===== src/rtl/adder_pkg.sv =====
// -----------------------------------------------------------------------------
// adder_pkg
//   Shared constants and types for the calculator adder core.
//
//   ADDER_DEFAULT_W  default operand/sum width used when the adder is
//                    instantiated without an explicit width.
//   ADDER_MAX_W      widest supported operand width.
//   adder_result_t   full-precision result container {cout, sum}. It is sized
//                    for the widest supported adder; an n-bit instance uses
//                    bits [n:0], with bit n holding the carry out.
//   adder_pack       helper that builds an adder_result_t from a carry and an
//                    n-bit sum (sum supplied zero-extended to ADDER_MAX_W).
// -----------------------------------------------------------------------------
package adder_pkg;

    localparam int ADDER_DEFAULT_W = 4;
    localparam int ADDER_MAX_W     = 64;

    typedef logic [ADDER_MAX_W:0] adder_result_t;

    // Place the carry directly above the top sum bit for a width-w adder.
    function automatic adder_result_t adder_pack(
        input logic                   carry,
        input logic [ADDER_MAX_W-1:0] sum_ext,
        input int                     w
    );
        adder_result_t r;
        r      = {1'b0, sum_ext};
        r[w]   = carry;
        return r;
    endfunction

endpackage


===== src/rtl/full_adder_1bit.sv =====
// -----------------------------------------------------------------------------
// full_adder_1bit
//   One stage of the ripple-carry chain.
//
//   Ports
//     a   in   1   operand bit
//     b   in   1   operand bit
//     ci  in   1   carry into this bit
//     s   out  1   sum bit  = a ^ b ^ ci
//     co  out  1   carry out = generate | (propagate & ci)
// -----------------------------------------------------------------------------
module full_adder_1bit (
    input  logic a,
    input  logic b,
    input  logic ci,
    output logic s,
    output logic co
);

    logic p;

    assign p  = a ^ b;
    assign s  = p ^ ci;
    assign co = (a & b) | (ci & p);

endmodule


===== src/rtl/adder_n_bit.sv =====
// -----------------------------------------------------------------------------
// adder_n_bit
//   Registered n-bit unsigned ripple-carry adder, arithmetic core of the
//   calculator datapath. Operands and carry-in are sampled on every rising
//   clock edge where in_valid is high; the result appears on the outputs one
//   clock later together with out_valid.
//
//   Parameters
//     n          operand/sum width, 1..64 (default ADDER_DEFAULT_W = 4)
//
//   Ports
//     clk        in   1   rising-edge clock
//     rst_n      in   1   asynchronous active-low reset
//     in_valid   in   1   a/b/cin qualify this cycle
//     a          in   n   operand A, unsigned
//     b          in   n   operand B, unsigned
//     cin        in   1   carry-in
//     out_valid  out  1   sum/cout hold a result loaded on the last edge
//     sum        out  n   registered (a + b + cin) mod 2^n
//     cout       out  1   registered carry out of bit n-1
//     ovf        out  1   registered two's-complement overflow
//                         (only when ADDER_OVF_EN is defined)
//
//   Build options
//     ADDER_OVF_EN  adds the ovf port and its register. Without it the port
//                   and register are absent and everything else is unchanged.
//
//   When in_valid is low the result registers keep their contents and only
//   out_valid drops, so downstream logic can still read the last result.
// -----------------------------------------------------------------------------
module adder_n_bit
    import adder_pkg::*;
#(
    parameter int n = ADDER_DEFAULT_W
) (
    input  logic         clk,
    input  logic         rst_n,
    input  logic         in_valid,
    input  logic [n-1:0] a,
    input  logic [n-1:0] b,
    input  logic         cin,
    output logic         out_valid,
    output logic [n-1:0] sum,
    output logic         cout
`ifdef ADDER_OVF_EN
    ,
    output logic         ovf
`endif
);

    // ---- stage p0: combinational ripple chain on the live inputs ----------
    logic [n:0]   c_p0;
    logic [n-1:0] s_p0;

    assign c_p0[0] = cin;

    for (genvar i = 0; i < n; i++) begin : g_bit
        full_adder_1bit u_fa (
            .a  (a[i]),
            .b  (b[i]),
            .ci (c_p0[i]),
            .s  (s_p0[i]),
            .co (c_p0[i+1])
        );
    end

    // ---- stage p1: result, carry and valid registers ----------------------
    logic [n-1:0] sum_p1;
    logic         cout_p1;
    logic         vld_p1;

    always_ff @(posedge clk or negedge rst_n) begin
        if (!rst_n) begin
            sum_p1  <= '0;
            cout_p1 <= 1'b0;
            vld_p1  <= 1'b0;
        end else begin
            vld_p1 <= in_valid;
            if (in_valid) begin
                sum_p1  <= s_p0;
                cout_p1 <= c_p0[n];
            end
        end
    end

    assign out_valid = vld_p1;
    assign sum       = sum_p1;
    assign cout      = cout_p1;

`ifdef ADDER_OVF_EN
    // Signed overflow: carry into the sign bit differs from carry out of it.
    // For n == 1 the carry into the sign bit is cin itself.
    logic ovf_p1;

    always_ff @(posedge clk or negedge rst_n) begin
        if (!rst_n) begin
            ovf_p1 <= 1'b0;
        end else if (in_valid) begin
            ovf_p1 <= c_p0[n] ^ c_p0[n-1];
        end
    end

    assign ovf = ovf_p1;
`endif

endmodule


===== config.mk =====
export PLATFORM = ihp-sg13g2
export DESIGN_NAME = adder_n_bit
export DESIGN_NICKNAME = d
export VERILOG_FILES = /design/src/rtl/adder_pkg.sv /design/src/rtl/full_adder_1bit.sv /design/src/rtl/adder_n_bit.sv
export SDC_FILE = /design/constraint.sdc
export NUM_CORES = 1
export LEC_CHECK = 0
export ABC_AREA = 1
export ABC_CLOCK_PERIOD_IN_PS = 1500
export BUFFER_PORTS_ARGS = -buffer_cell sg13g2_buf_1
export CORE_AREA = 24 24 87 90
export DETAILED_ROUTE_END_ITERATION = 10
export DIE_AREA = 0 0 111 114
export SLEW_MARGIN = 10
export SYNTH_ARGS = -nofsm -noshare
export SYNTH_HDL_FRONTEND = slang
export SYNTH_SLANG_ARGS = --single-unit

===== constraint.sdc =====
create_clock -name clk -period 1.5 [get_ports clk]
set_input_delay 0.075 -clock clk [delete_from_list [all_inputs] [get_ports clk]]
set_output_delay 0.075 -clock clk [all_outputs]
set_load 0.01 [all_outputs]

==> metrics.md, run 1 <==
| Metric | Value |
|---|---|
| Status | `finished clean` |
| Min-delay worst type | `primary input to register` |
| Lkg Pwr | `190 nW` |
| Nets | `74` |
| Final count of pins violating max slew | `0` |
| Register area | `294 µm²` |
| Metal3 Wirelength | `749 µm` |
| Yosys reg bits | `6` |
| Port bufs | `17` |
| Setup TNS | `0 ns` |
| CTS H-tree depth | `1` |
| CP startpoint kind | `primary input` |
| Area Overhead vs Synth | `26.0%` |
| Pre-CTS setup slack | `between 0.6 and 0.7 ns` |
| First-pass GRT wire length | `2160 µm` |
| Mapped Nets | `51` |
| Metal2 Usage GRT | `3.55%` |
| Die area | `between 10000 and 15000 µm²` |
| Clock skew | `0 ns` |
| DRT Metal2 WL | `581 µm` |
| RSZ-0062 raised after global routing | `no` |
| Worst Reg-to-Reg Cells | `2` |
| Final setup viols | `0` |
| Avg WL per Cell | `22.2 µm` |
| Horiz. Die Dim | `111 µm` |
| Sequential area share after synthesis | `between 40 and 50%` |
| Clk buf depth | `2` |
| Metal3 usage | `3.21%` |
| CP required | `1.53 ns` |
| Slowest stage delay, CP | `0.13 ns` |
| Clock root cell | `buf_2` |
| GR Util Metal4 | `0%` |
| Post-CTS sizing | `0` |
| Post-Syn Area | `608 µm²` |
| Setup CP Type | `primary input to register` |
| Antenna violations before repair | `0` |
| Hold_buf cts | `0` |
| Synth warn | `1` |
| Detail-routed via count per cell | `a little under 5` |
| Most common cell after layout, fill and taps aside | `buf_1` |
| Crit Path Max Fanout | `2` |
| Share of the synthesized area in the top cell type | `48.4%` |
| I/O pin total | `18` |
| Synth cell types | `14` |
| Worst-Margin Slew | `0.167 ns` |
| Synth area leader | `dfrbpq_1` |
| Max-fanout violation count | `0` |
| Fin. Hold Viols | `0` |
| Crit-path slowest cell | `o21ai_1` |
| Clock latency on the worst-skew pair | `0.14 ns` |
| Gate count of the mapped netlist | `39` |
| Finished Layout Cells | `60` |
| Hold Path End | `cout` |
| # Taps | `0` |
| Max-cap violation count | `0` |
| Register-to-Register Setup Slack | `1.09 ns` |
| RR Endpoint | `cout` |
| Synth top area cells | `dfrbpq_1, nand2_1, nand2_2` |
| R2r startpoint | `cout` |
| Grt peak-use layer | `Metal2` |
| Placed cell area | `738 µm²` |
| Setup WS post-layout | `0.846 ns` |
| Most frequent cells in the layout | `buf_1, nand2_1, dfrbpq_1` |
| Post-route ant nets | `0` |
| Die Ht | `114 µm` |
| Power Density | `between 500 and 600 nW/µm²` |
| 1st-pass router iterations | `3` |
| Largest net degree at the start of global routing | `9` |
| CP dominant cell by count | `nand2_2` |
| Hold slack | `0.145 ns` |
| Metal4 wire len | `0 µm` |
| DRC violations left | `0` |
| CTS tree | `done` |
| Clock-pin slew on the worst setup and hold paths | `0.04 ns` |
| Post-layout util | `between 20% and 30%` |
| Core footprint | `3800 µm²` |
| Routed WL | `~1300 µm` |
| Multi-input gate area | `around 290 µm²` |
| Highest Clock Rate | `roughly 1500 MHz` |
| TritonCTS Buffers | `3` |
| GPL Wtd Cong | `about 0.5` |
| Power Total | `around 0.39 mW` |
| Final min period | `0.654 ns` |
| Hold path cells | `3` |
| DP Wirelength | `1170 µm` |
| Mean Syn Cell Area | `15.6 µm²` |
| Gr ovfl total | `0` |
| # placed instances | `57` |
| Clock sinks | `6` |
| Share of cells above drive strength 1 | `between 10% and 20%` |
| Vias in the first global route | `339` |
| Final period util | `a little over two fifths` |
| Fill cells | `288` |
| Post-CTS Repair Setup Buffers | `0` |
| Worst path cell trace | `buf_1 > nor2_2 > o21ai_1 > nand2_1 > nand2_2 > nand2_2 > nand2_2 > nand2_2 > nand3_1 > nand2_1` |
| Largest vdd supply drop | `0.00228 V` |
| Crit end category | `register` |
| Row count | `16` |
| Hold_sp | `in_valid` |
| Diodes inserted | `0` |
| DRT iter0 DRCs | `15` |
| Via Count | `293` |
| Gr usage total | `1.68%` |
| Critical path data arrival time | `slightly below 0.7 ns` |
| Design Area, Final | `766 µm²` |
| Relative slew slack | `between 90 and 100%` |
| Initial Util | `16.0%` |
## layer usage
metal   part of all wire, %  vias to the layer above
Metal1                    -                      170
Metal2                   44                      123
Metal3                   56                        0
Metal4                    0                        0
Metal5                    0                        -
## worst max-delay path by stage
| stage | from | endpoint | slack, ns | cells past startpoint |
|---|---|---|---|---|
| finish | a[0] | sum[3] | 0.85 | 10 |
| global route | a[0] | cout | 0.76 | 9 |
| CTS | a[0] | sum[3] | 0.84 | 10 |
| detailed placement | a[0] | sum[3] | 0.68 | 10 |
| global placement | a[0] | sum[3] | 0.73 | 10 |
| floorplan | cin | sum[3] | 0.84 | 9 |
## critical path, delay by kind of cell
| family | cells | cell delay, ns |
|---|---|---|
| AND/OR/NAND/NOR | 8 | 0.42 |
| AO/OA/AOI/OAI | 1 | 0.13 |
| buffers and inverters | 1 | 0.07 |
## area by class of cell
class	count	area share (%)
flip-flops and latches	6	38.4
clock buffers	3	3.55
multi-input cells	29	37.9
inverters	4	3.08
repair buffers	18	17.1
## state kept, by name, summed over array words and instances, names as in the netlist
| register | count |
|---|---|
| cout | 1 |
| out_valid | 1 |
| sum | 4 |
## Yosys cell counts (all sizes together)
cell type	n
a21oi	4
a22oi	1
dfrbpq	6
inv	4
nand2	10
nand2b	1
nand3	2
nor2	4
o21ai	1
xnor2	3
xor2	3
## cell families (layout without fill, tap and decap cells)
kind of cell           after synthesis  count (layout)  share of synthesized area, %
AO/OA/AOI/OAI                        6               6                          9.25
buffers and inverters                4              25                          3.88
XOR/XNOR                             6               6                          14.3
AND/OR/NAND/NOR                     17              17                          24.2
flip-flops                           6               6                          48.4
## where the power goes
part           internal (mW)  switching, mW
Combinational         0.0289         0.0387
Clock                 0.0392         0.0356
Sequential             0.237        0.00562
(Power assumes the default switching activity.)
==> run 2, diff against run 1 <==
--- a/config.mk
+++ b/config.mk
@@ -6,7 +6,7 @@
 export NUM_CORES = 1
 export LEC_CHECK = 0
 export ABC_AREA = 1
-export ABC_CLOCK_PERIOD_IN_PS = 1500
+export ABC_CLOCK_PERIOD_IN_PS = 800
 export BUFFER_PORTS_ARGS = -buffer_cell sg13g2_buf_1
 export CORE_AREA = 24 24 87 90
 export DETAILED_ROUTE_END_ITERATION = 10
==> constraint.sdc (replaced) <==
create_clock -name clk -period 0.8 [get_ports clk]
set_input_delay 0.04 -clock clk [delete_from_list [all_inputs] [get_ports clk]]
set_output_delay 0.04 -clock clk [all_outputs]
set_load 0.01 [all_outputs]
==> metrics.md, run 2 (synthesized netlist as in run 1, its figures left out) <==
| Metric | Value |
|---|---|
| Status | `finished clean` |
| Vias in the first global route | `328 (-3.2%)` |
| DP Wirelength | `1190 µm (+2.1%)` |
| Worst Reg-to-Reg Cells | `2 (unchanged)` |
| Row count | `16 (unchanged)` |
| Register area | `294 µm² (unchanged)` |
| Crit-path slowest cell | `xor2_1` |
| Hold_buf cts | `0 (unchanged)` |
| Via Count | `289 (-1.4%)` |
| Share of cells above drive strength 1 | `14.8% (-0.25 points)` |
| Port bufs | `17 (unchanged)` |
| Post-CTS sizing | `0 (unchanged)` |
| Clock sinks | `6 (unchanged)` |
| Relative slew slack | `93.4% (about the same)` |
| Final setup viols | `0 (unchanged)` |
| Final period util | `74.5%` |
| Clock-pin slew on the worst setup and hold paths | `0.03 ns (about the same)` |
| Setup crit start | `b[1]` |
| Worst-Margin Slew | `0.166 ns (-0.000296 ns)` |
| Power Total | `0.720 mW (+87%)` |
| Gr usage total | `1.63% (-0.058 points)` |
| Multi-input gate area | `290 µm² (unchanged)` |
| Power Density | `932 nW/µm² (+85%)` |
| Core footprint | `3800 µm² (unchanged)` |
| Lkg Pwr | `191 nW (+0.68%)` |
| Routed WL | `1310 µm (-1.4%)` |
| RSZ-0062 raised after global routing | `no` |
| Post-route ant nets | `0 (unchanged)` |
| First-pass GRT wire length | `2070 µm (-4.4%)` |
| Metal2 Usage GRT | `3.32% (-0.23 points)` |
| DRT iter0 DRCs | `14 (-1)` |
| Min-delay worst type | `primary input to register` |
| Setup TNS | `0 ns (unchanged)` |
| Part of the power in registers | `63.5% (+0.5 points)` |
| Clk buf depth | `2 (unchanged)` |
| Crit end category | `register` |
| Final count of pins violating max slew | `0 (unchanged)` |
| Placed cell area | `746 µm² (+0.98%)` |
| Diodes inserted | `0 (unchanged)` |
| Die Ht | `114 µm (unchanged)` |
| # placed instances | `58 (+1.8%)` |
| R2r startpoint | `sum[2]` |
| Clock latency on the worst-skew pair | `0.14 ns (about the same)` |
| DRT Metal2 WL | `573 µm (-1.4%)` |
| GR Util Metal4 | `0% (unchanged)` |
| # Taps | `0 (unchanged)` |
| Slowest stage delay, CP | `0.15 ns (+0.02 ns)` |
| TritonCTS Buffers | `3 (unchanged)` |
| Setup CP Type | `primary input to register` |
| CP startpoint kind | `primary input` |
| CP dominant cell by count | `nand2_2` |
| Cell family with most CP delay | `simple AND/OR/NAND/NOR gates` |
| I/O pin total | `18 (unchanged)` |
| Clock skew | `0 ns (unchanged)` |
| Worst Setup EP | `sum[3]` |
| Post-layout util | `20.3% (+0.19 points)` |
| Design Area, Final | `773 µm² (+0.95%)` |
| Initial Util | `16.0% (unchanged)` |
| CTS H-tree depth | `1 (unchanged)` |
| Fin. Hold Viols | `0 (unchanged)` |
| Final min period | `0.596 ns` |
| Fill cells | `280 (-2.8%)` |
| Highest Clock Rate | `1680 MHz` |
| Avg WL per Cell | `21.5 µm (-3.0%)` |
| GPL Wtd Cong | `0.506 (-0.20%)` |
| Metal3 usage | `3.18% (-0.028 points)` |
| Largest net degree at the start of global routing | `9 (unchanged)` |
| 1st-pass router iterations | `2 (-1)` |
| Most common cell after layout, fill and taps aside | `buf_1` |
| CP required | `0.82 ns (-0.71 ns)` |
| Area Overhead vs Synth | `27.2%` |
| Switching fraction of total power | `20.2% (-0.47 points)` |
| Max-fanout violation count | `0 (unchanged)` |
| DRC violations left | `0 (unchanged)` |
| Largest vdd supply drop | `0.00420 V (+84%)` |
| Crit Path Max Fanout | `2 (unchanged)` |
| Gr ovfl total | `0 (unchanged)` |
| Hold slack | `0.119 ns (-0.0261 ns)` |
| Antenna violations before repair | `0 (unchanged)` |
| Metal4 wire len | `0 µm (unchanged)` |
| Internal power | `0.574 mW (+88%)` |
| Clock root cell | `buf_2` |
| Die area | `12700 µm² (unchanged)` |
| Register-to-Register Setup Slack | `0.39 ns (-0.70 ns)` |
| Setup WS post-layout | `0.204 ns (-0.642 ns)` |
| Crit path depth | `9 (-1)` |
| NetSw | `0.146 mW (+82%)` |
| Pre-CTS setup slack | `0.0479 ns (-0.631 ns)` |
| CTS tree | `done` |
| Clk network pwr share | `18.6% (-0.8 points)` |
| Combinational power share | `17.9% (+0.4 points)` |
| Critical path data arrival time | `0.62 ns (-0.06 ns)` |
| RR Endpoint | `sum[2]` |
| Finished Layout Cells | `61 (+1.7%)` |
| Nets | `75 (+1.4%)` |
| Grt peak-use layer | `Metal2` |
| Horiz. Die Dim | `111 µm (unchanged)` |
| Metal3 Wirelength | `739 µm (-1.3%)` |
| Detail-routed via count per cell | `4.74 (-3.0%)` |
| Max-cap violation count | `0 (unchanged)` |
| CP Buf/Inv Count | `1 (unchanged)` |
| Most frequent cells in the layout | `buf_1, nand2_1, dfrbpq_1` |
| Worst path cell trace | `buf_1 > xor2_1 > nand2_1 > nand2_2 > nand2_2 > nand2_2 > nand2_2 > nand3_1 > nand2_1` |
| Max FFs per register | `4 (unchanged)` |
| Post-CTS Repair Setup Buffers | `0 (unchanged)` |
==> run 2: cell count changes in the layout (fill, tap and decap cells not counted) <==
cell,previous run,this run
buf_1,18,19
==> run 2: how the worst min path moves through the flow <==
stage | start | end | slack (ns) | cells after the start
floorplan | in_valid | out_valid | 0.07 | 0
global placement | in_valid | cout | 0.25 | 3
detailed placement | in_valid | cout | 0.26 | 3
CTS | in_valid | cout | 0.11 | 3
global route | in_valid | cout | 0.13 | 3
finish | in_valid | cout | 0.12 | 3
==> run 2: worst reg2reg max path: cells and delay by family, from the launching register on <==
family           cells  stage delay (ns)
AO/OA/AOI/OAI        1             0.07
AND/OR/NAND/NOR      1             0.04
flip-flops           1             0.18
==> run 2: per-layer routing <==
metal,vias up,share of wire (%)
Metal5,-,0
Metal4,0,0
Metal3,0,56
Metal2,117,44
Metal1,172,-
==> run 2: power by group through the flow <==
stage               logic [mW]  clock network (mW)  registers, mW
global placement         0.130                   0          0.460
CTS                      0.132               0.137          0.458
floorplan               0.0611                   0          0.469
finish                   0.129               0.134          0.457
detailed placement       0.132                   0          0.462
global route             0.147               0.146          0.461
==> run 2: cell type report <==
class                   instances  area share [%]
flip-flops and latches          6            38.0
multi-input cells              29            37.6
repair buffers                 19            17.8
clock buffers                   3            3.52
inverters                       4            3.05
==> run 3, diff against run 2 <==
--- a/config.mk
+++ b/config.mk
@@ -5,7 +5,7 @@
 export SDC_FILE = /design/constraint.sdc
 export NUM_CORES = 1
 export LEC_CHECK = 0
-export ABC_AREA = 1
+export ABC_AREA = 0
 export ABC_CLOCK_PERIOD_IN_PS = 800
 export BUFFER_PORTS_ARGS = -buffer_cell sg13g2_buf_1
 export CORE_AREA = 24 24 87 90
==> metrics.md, run 3 <==
| Metric | Value |
|---|---|
| Metal3 Wirelength | `715 µm (-3.2%)` |
| Status | `finished clean` |
| Design Area, Final | `836 µm² (+8.2%)` |
| Die Ht | `114 µm (unchanged)` |
| Clock root cell | `buf_2` |
| Ys flop type | `dfrbpq_1` |
| Share of the synthesized area in the top cell type | `44.3% (-4.1 points)` |
| Share of cells above drive strength 1 | `4.76% (-10 points)` |
| Initial Util | `17.5% (+1.5 points)` |
| # placed instances | `60 (+3.4%)` |
| Final min period | `0.657 ns (+0.0611 ns)` |
| Post-route ant nets | `0 (unchanged)` |
| Gr usage total | `1.81% (+0.18 points)` |
| Clk buf depth | `2 (unchanged)` |
| CTS H-tree depth | `1 (unchanged)` |
| Worst Reg-to-Reg Cells | `2 (unchanged)` |
| Register-to-Register Setup Slack | `0.33 ns (-0.06 ns)` |
| Synth area leader | `dfrbpq_1` |
| DP Wirelength | `1370 µm (+15%)` |
| Placed cell area | `809 µm² (+8.5%)` |
| Area Overhead vs Synth | `26.0%` |
| Core footprint | `3800 µm² (unchanged)` |
| GPL Wtd Cong | `0.510 (+0.77%)` |
| Max FFs per register | `4 (unchanged)` |
| CP required | `0.83 ns (about the same)` |
| Worst-Margin Slew | `0.191 ns (+0.0247 ns)` |
| Worst path cell trace | `buf_1 > o21ai_1 > a21oi_1 > or4_1 > nand3_1` |
| 1st-pass router iterations | `4 (+2)` |
| RSZ-0062 raised after global routing | `no` |
| Post-CTS sizing | `0 (unchanged)` |
| Final period util | `82.2% (+7.6 points)` |
| Worst Setup EP | `sum[3]` |
| Relative slew slack | `92.4% (-0.99 points)` |
| Most common cell after layout, fill and taps aside | `buf_1` |
| Vias in the first global route | `365 (+11%)` |
| TritonCTS Buffers | `3 (unchanged)` |
| Gr ovfl total | `0 (unchanged)` |
| CTS tree | `done` |
| Synth cell types | `14 (unchanged)` |
| DRT iter0 DRCs | `76 (+62)` |
| Slowest stage delay, CP | `0.22 ns (+0.07 ns)` |
| Synth top area cells | `dfrbpq_1, xnor2_1, mux2_1` |
| Gate count of the mapped netlist | `40 (+2.6%)` |
| Row count | `16 (unchanged)` |
| Via Count | `354 (+22%)` |
| Port bufs | `17 (unchanged)` |
| Critical path data arrival time | `0.69 ns (+0.07 ns)` |
| Finished Layout Cells | `63 (+3.3%)` |
| Most frequent cells in the layout | `buf_1, xnor2_1, dfrbpq_1` |
| R2r startpoint | `sum[3]` |
| Setup CP Type | `primary input to register` |
| Detail-routed via count per cell | `5.62 (+19%)` |
| Crit end category | `register` |
| Hold_buf cts | `0 (unchanged)` |
| Clock sinks | `6 (unchanged)` |
| Setup crit start | `a[0]` |
| Max-cap violation count | `0 (unchanged)` |
| Mapped Nets | `52 (+2.0%)` |
| Post-CTS Repair Setup Buffers | `0 (unchanged)` |
| Highest Clock Rate | `1520 MHz (-9.3%)` |
| Diodes inserted | `0 (unchanged)` |
| Clock-pin slew on the worst setup and hold paths | `0.04 ns (about the same)` |
| Horiz. Die Dim | `111 µm (unchanged)` |
| Pre-CTS setup slack | `-0.00458 ns (-0.0525 ns)` |
| Setup TNS | `0 ns (unchanged)` |
| Nets | `77 (+2.7%)` |
| Final setup viols | `0 (unchanged)` |
| Power Total | `0.767 mW (+6.5%)` |
| CP startpoint kind | `primary input` |
| Clock skew | `0 ns (unchanged)` |
| Max-fanout violation count | `0 (unchanged)` |
| Routed WL | `1530 µm (+16%)` |
| I/O pin total | `18 (unchanged)` |
| Most frequent cells after synthesis | `dfrbpq_1, xnor2_1, a21oi_1, o21ai_1, nand2_1` |
| Post-Syn Area | `664 µm² (+9.3%)` |
| Largest vdd supply drop | `0.00145 V (-65%)` |
| Avg WL per Cell | `24.2 µm (+13%)` |
| DRT Metal2 WL | `768 µm (+34%)` |
| Clock latency on the worst-skew pair | `0.14 ns (about the same)` |
| Sequential area share after synthesis | `44.3% (-4.1 points)` |
| RR Endpoint | `sum[3]` |
| Setup WS post-layout | `0.143 ns (-0.0611 ns)` |
| Yosys reg bits | `6 (unchanged)` |
| Final count of pins violating max slew | `0 (unchanged)` |
| Synth warn | `1 (unchanged)` |
| Min-delay worst type | `primary input to register` |
| DRC violations left | `0 (unchanged)` |
| First-pass GRT wire length | `2350 µm (+14%)` |
| Crit-path slowest cell | `or4_1` |
| Largest net degree at the start of global routing | `7 (-2)` |
| Antenna violations before repair | `0 (unchanged)` |
| Lkg Pwr | `187 nW (-2.1%)` |
| Crit Path Max Fanout | `4 (+2)` |
| # Taps | `0 (unchanged)` |
| Metal4 wire len | `43 µm (+43 µm)` |
| Power Density | `917 nW/µm² (-1.6%)` |
| Mean Syn Cell Area | `16.6 µm² (+6.5%)` |
| Die area | `12700 µm² (unchanged)` |
| Fin. Hold Viols | `0 (unchanged)` |
## run 3: changes by cell type after synthesis, moves of 2 or more
cell     delta
nand2_2     -4
o21ai_1     +4
mux2_1      +3
xnor2_1     +3
a22oi_1     +2
inv_1       -2
nand2_1     -2
xor2_1      -2
## run 3: metrics by stage
step	utilization [%]	hold WS, ns
2_1_floorplan	-	0.0722
3_3_place_gp	21.3	0.261
3_5_place_dp	21.3	0.276
4_1_cts	22.0	0.124
5_1_grt	22.0	0.140
6_report	22.0	0.123
## run 3: critical path: cells and delay by family
kind	cells	cell delay, ns
AOI/OAI and AO/OA	2	0.33
buffers and inverters	1	0.06
and+or+nand+nor	2	0.26
## run 3: worst min-delay path by stage
stage                     startpoint         to  slack [ns]  cells after the start
after detailed placement    in_valid       cout        0.28                      3
final                       in_valid       cout        0.12                      3
after floorplan             in_valid  out_valid        0.07                      0
after CTS                   in_valid       cout        0.12                      3
after global routing        in_valid       cout        0.14                      3
after global placement      in_valid       cout        0.26                      3
## run 3: metal layers
| metal | GRT usage [%] | vias up | part of all wire (%) |
|---|---|---|---|
| Metal2 | 4.67 | 148 | 50 |
| Metal1 | - | 196 | - |
| Metal4 | 0 | 0 | 2.8 |
| Metal3 | 2.81 | 10 | 47 |
| Metal5 | 0 | - | 0 |
## run 3: layout make-up
class | instances | area [µm²]
fill | 278 | 2970
multi-input combinational | 33 | 365
clock buffer | 3 | 27.2
inverter | 1 | 5.44
sequential | 6 | 294
timing repair buffer | 20 | 145
## run 3: cells by family after synthesis
family,Yosys count,synth area share (%)
AOI/OAI and AO/OA,13,18.6
xor gates and xnor gates,7,15.3
buffers and inverters,1,0.820
DFF,6,44.3
muxes,3,8.20
and+or+nand+nor,10,12.8
## run 3: power breakdown
group | internal [mW] | switching (mW)
sequential | 0.463 | 0.0137
clock | 0.0735 | 0.0647
combinational | 0.0721 | 0.0797
total | 0.609 | 0.158
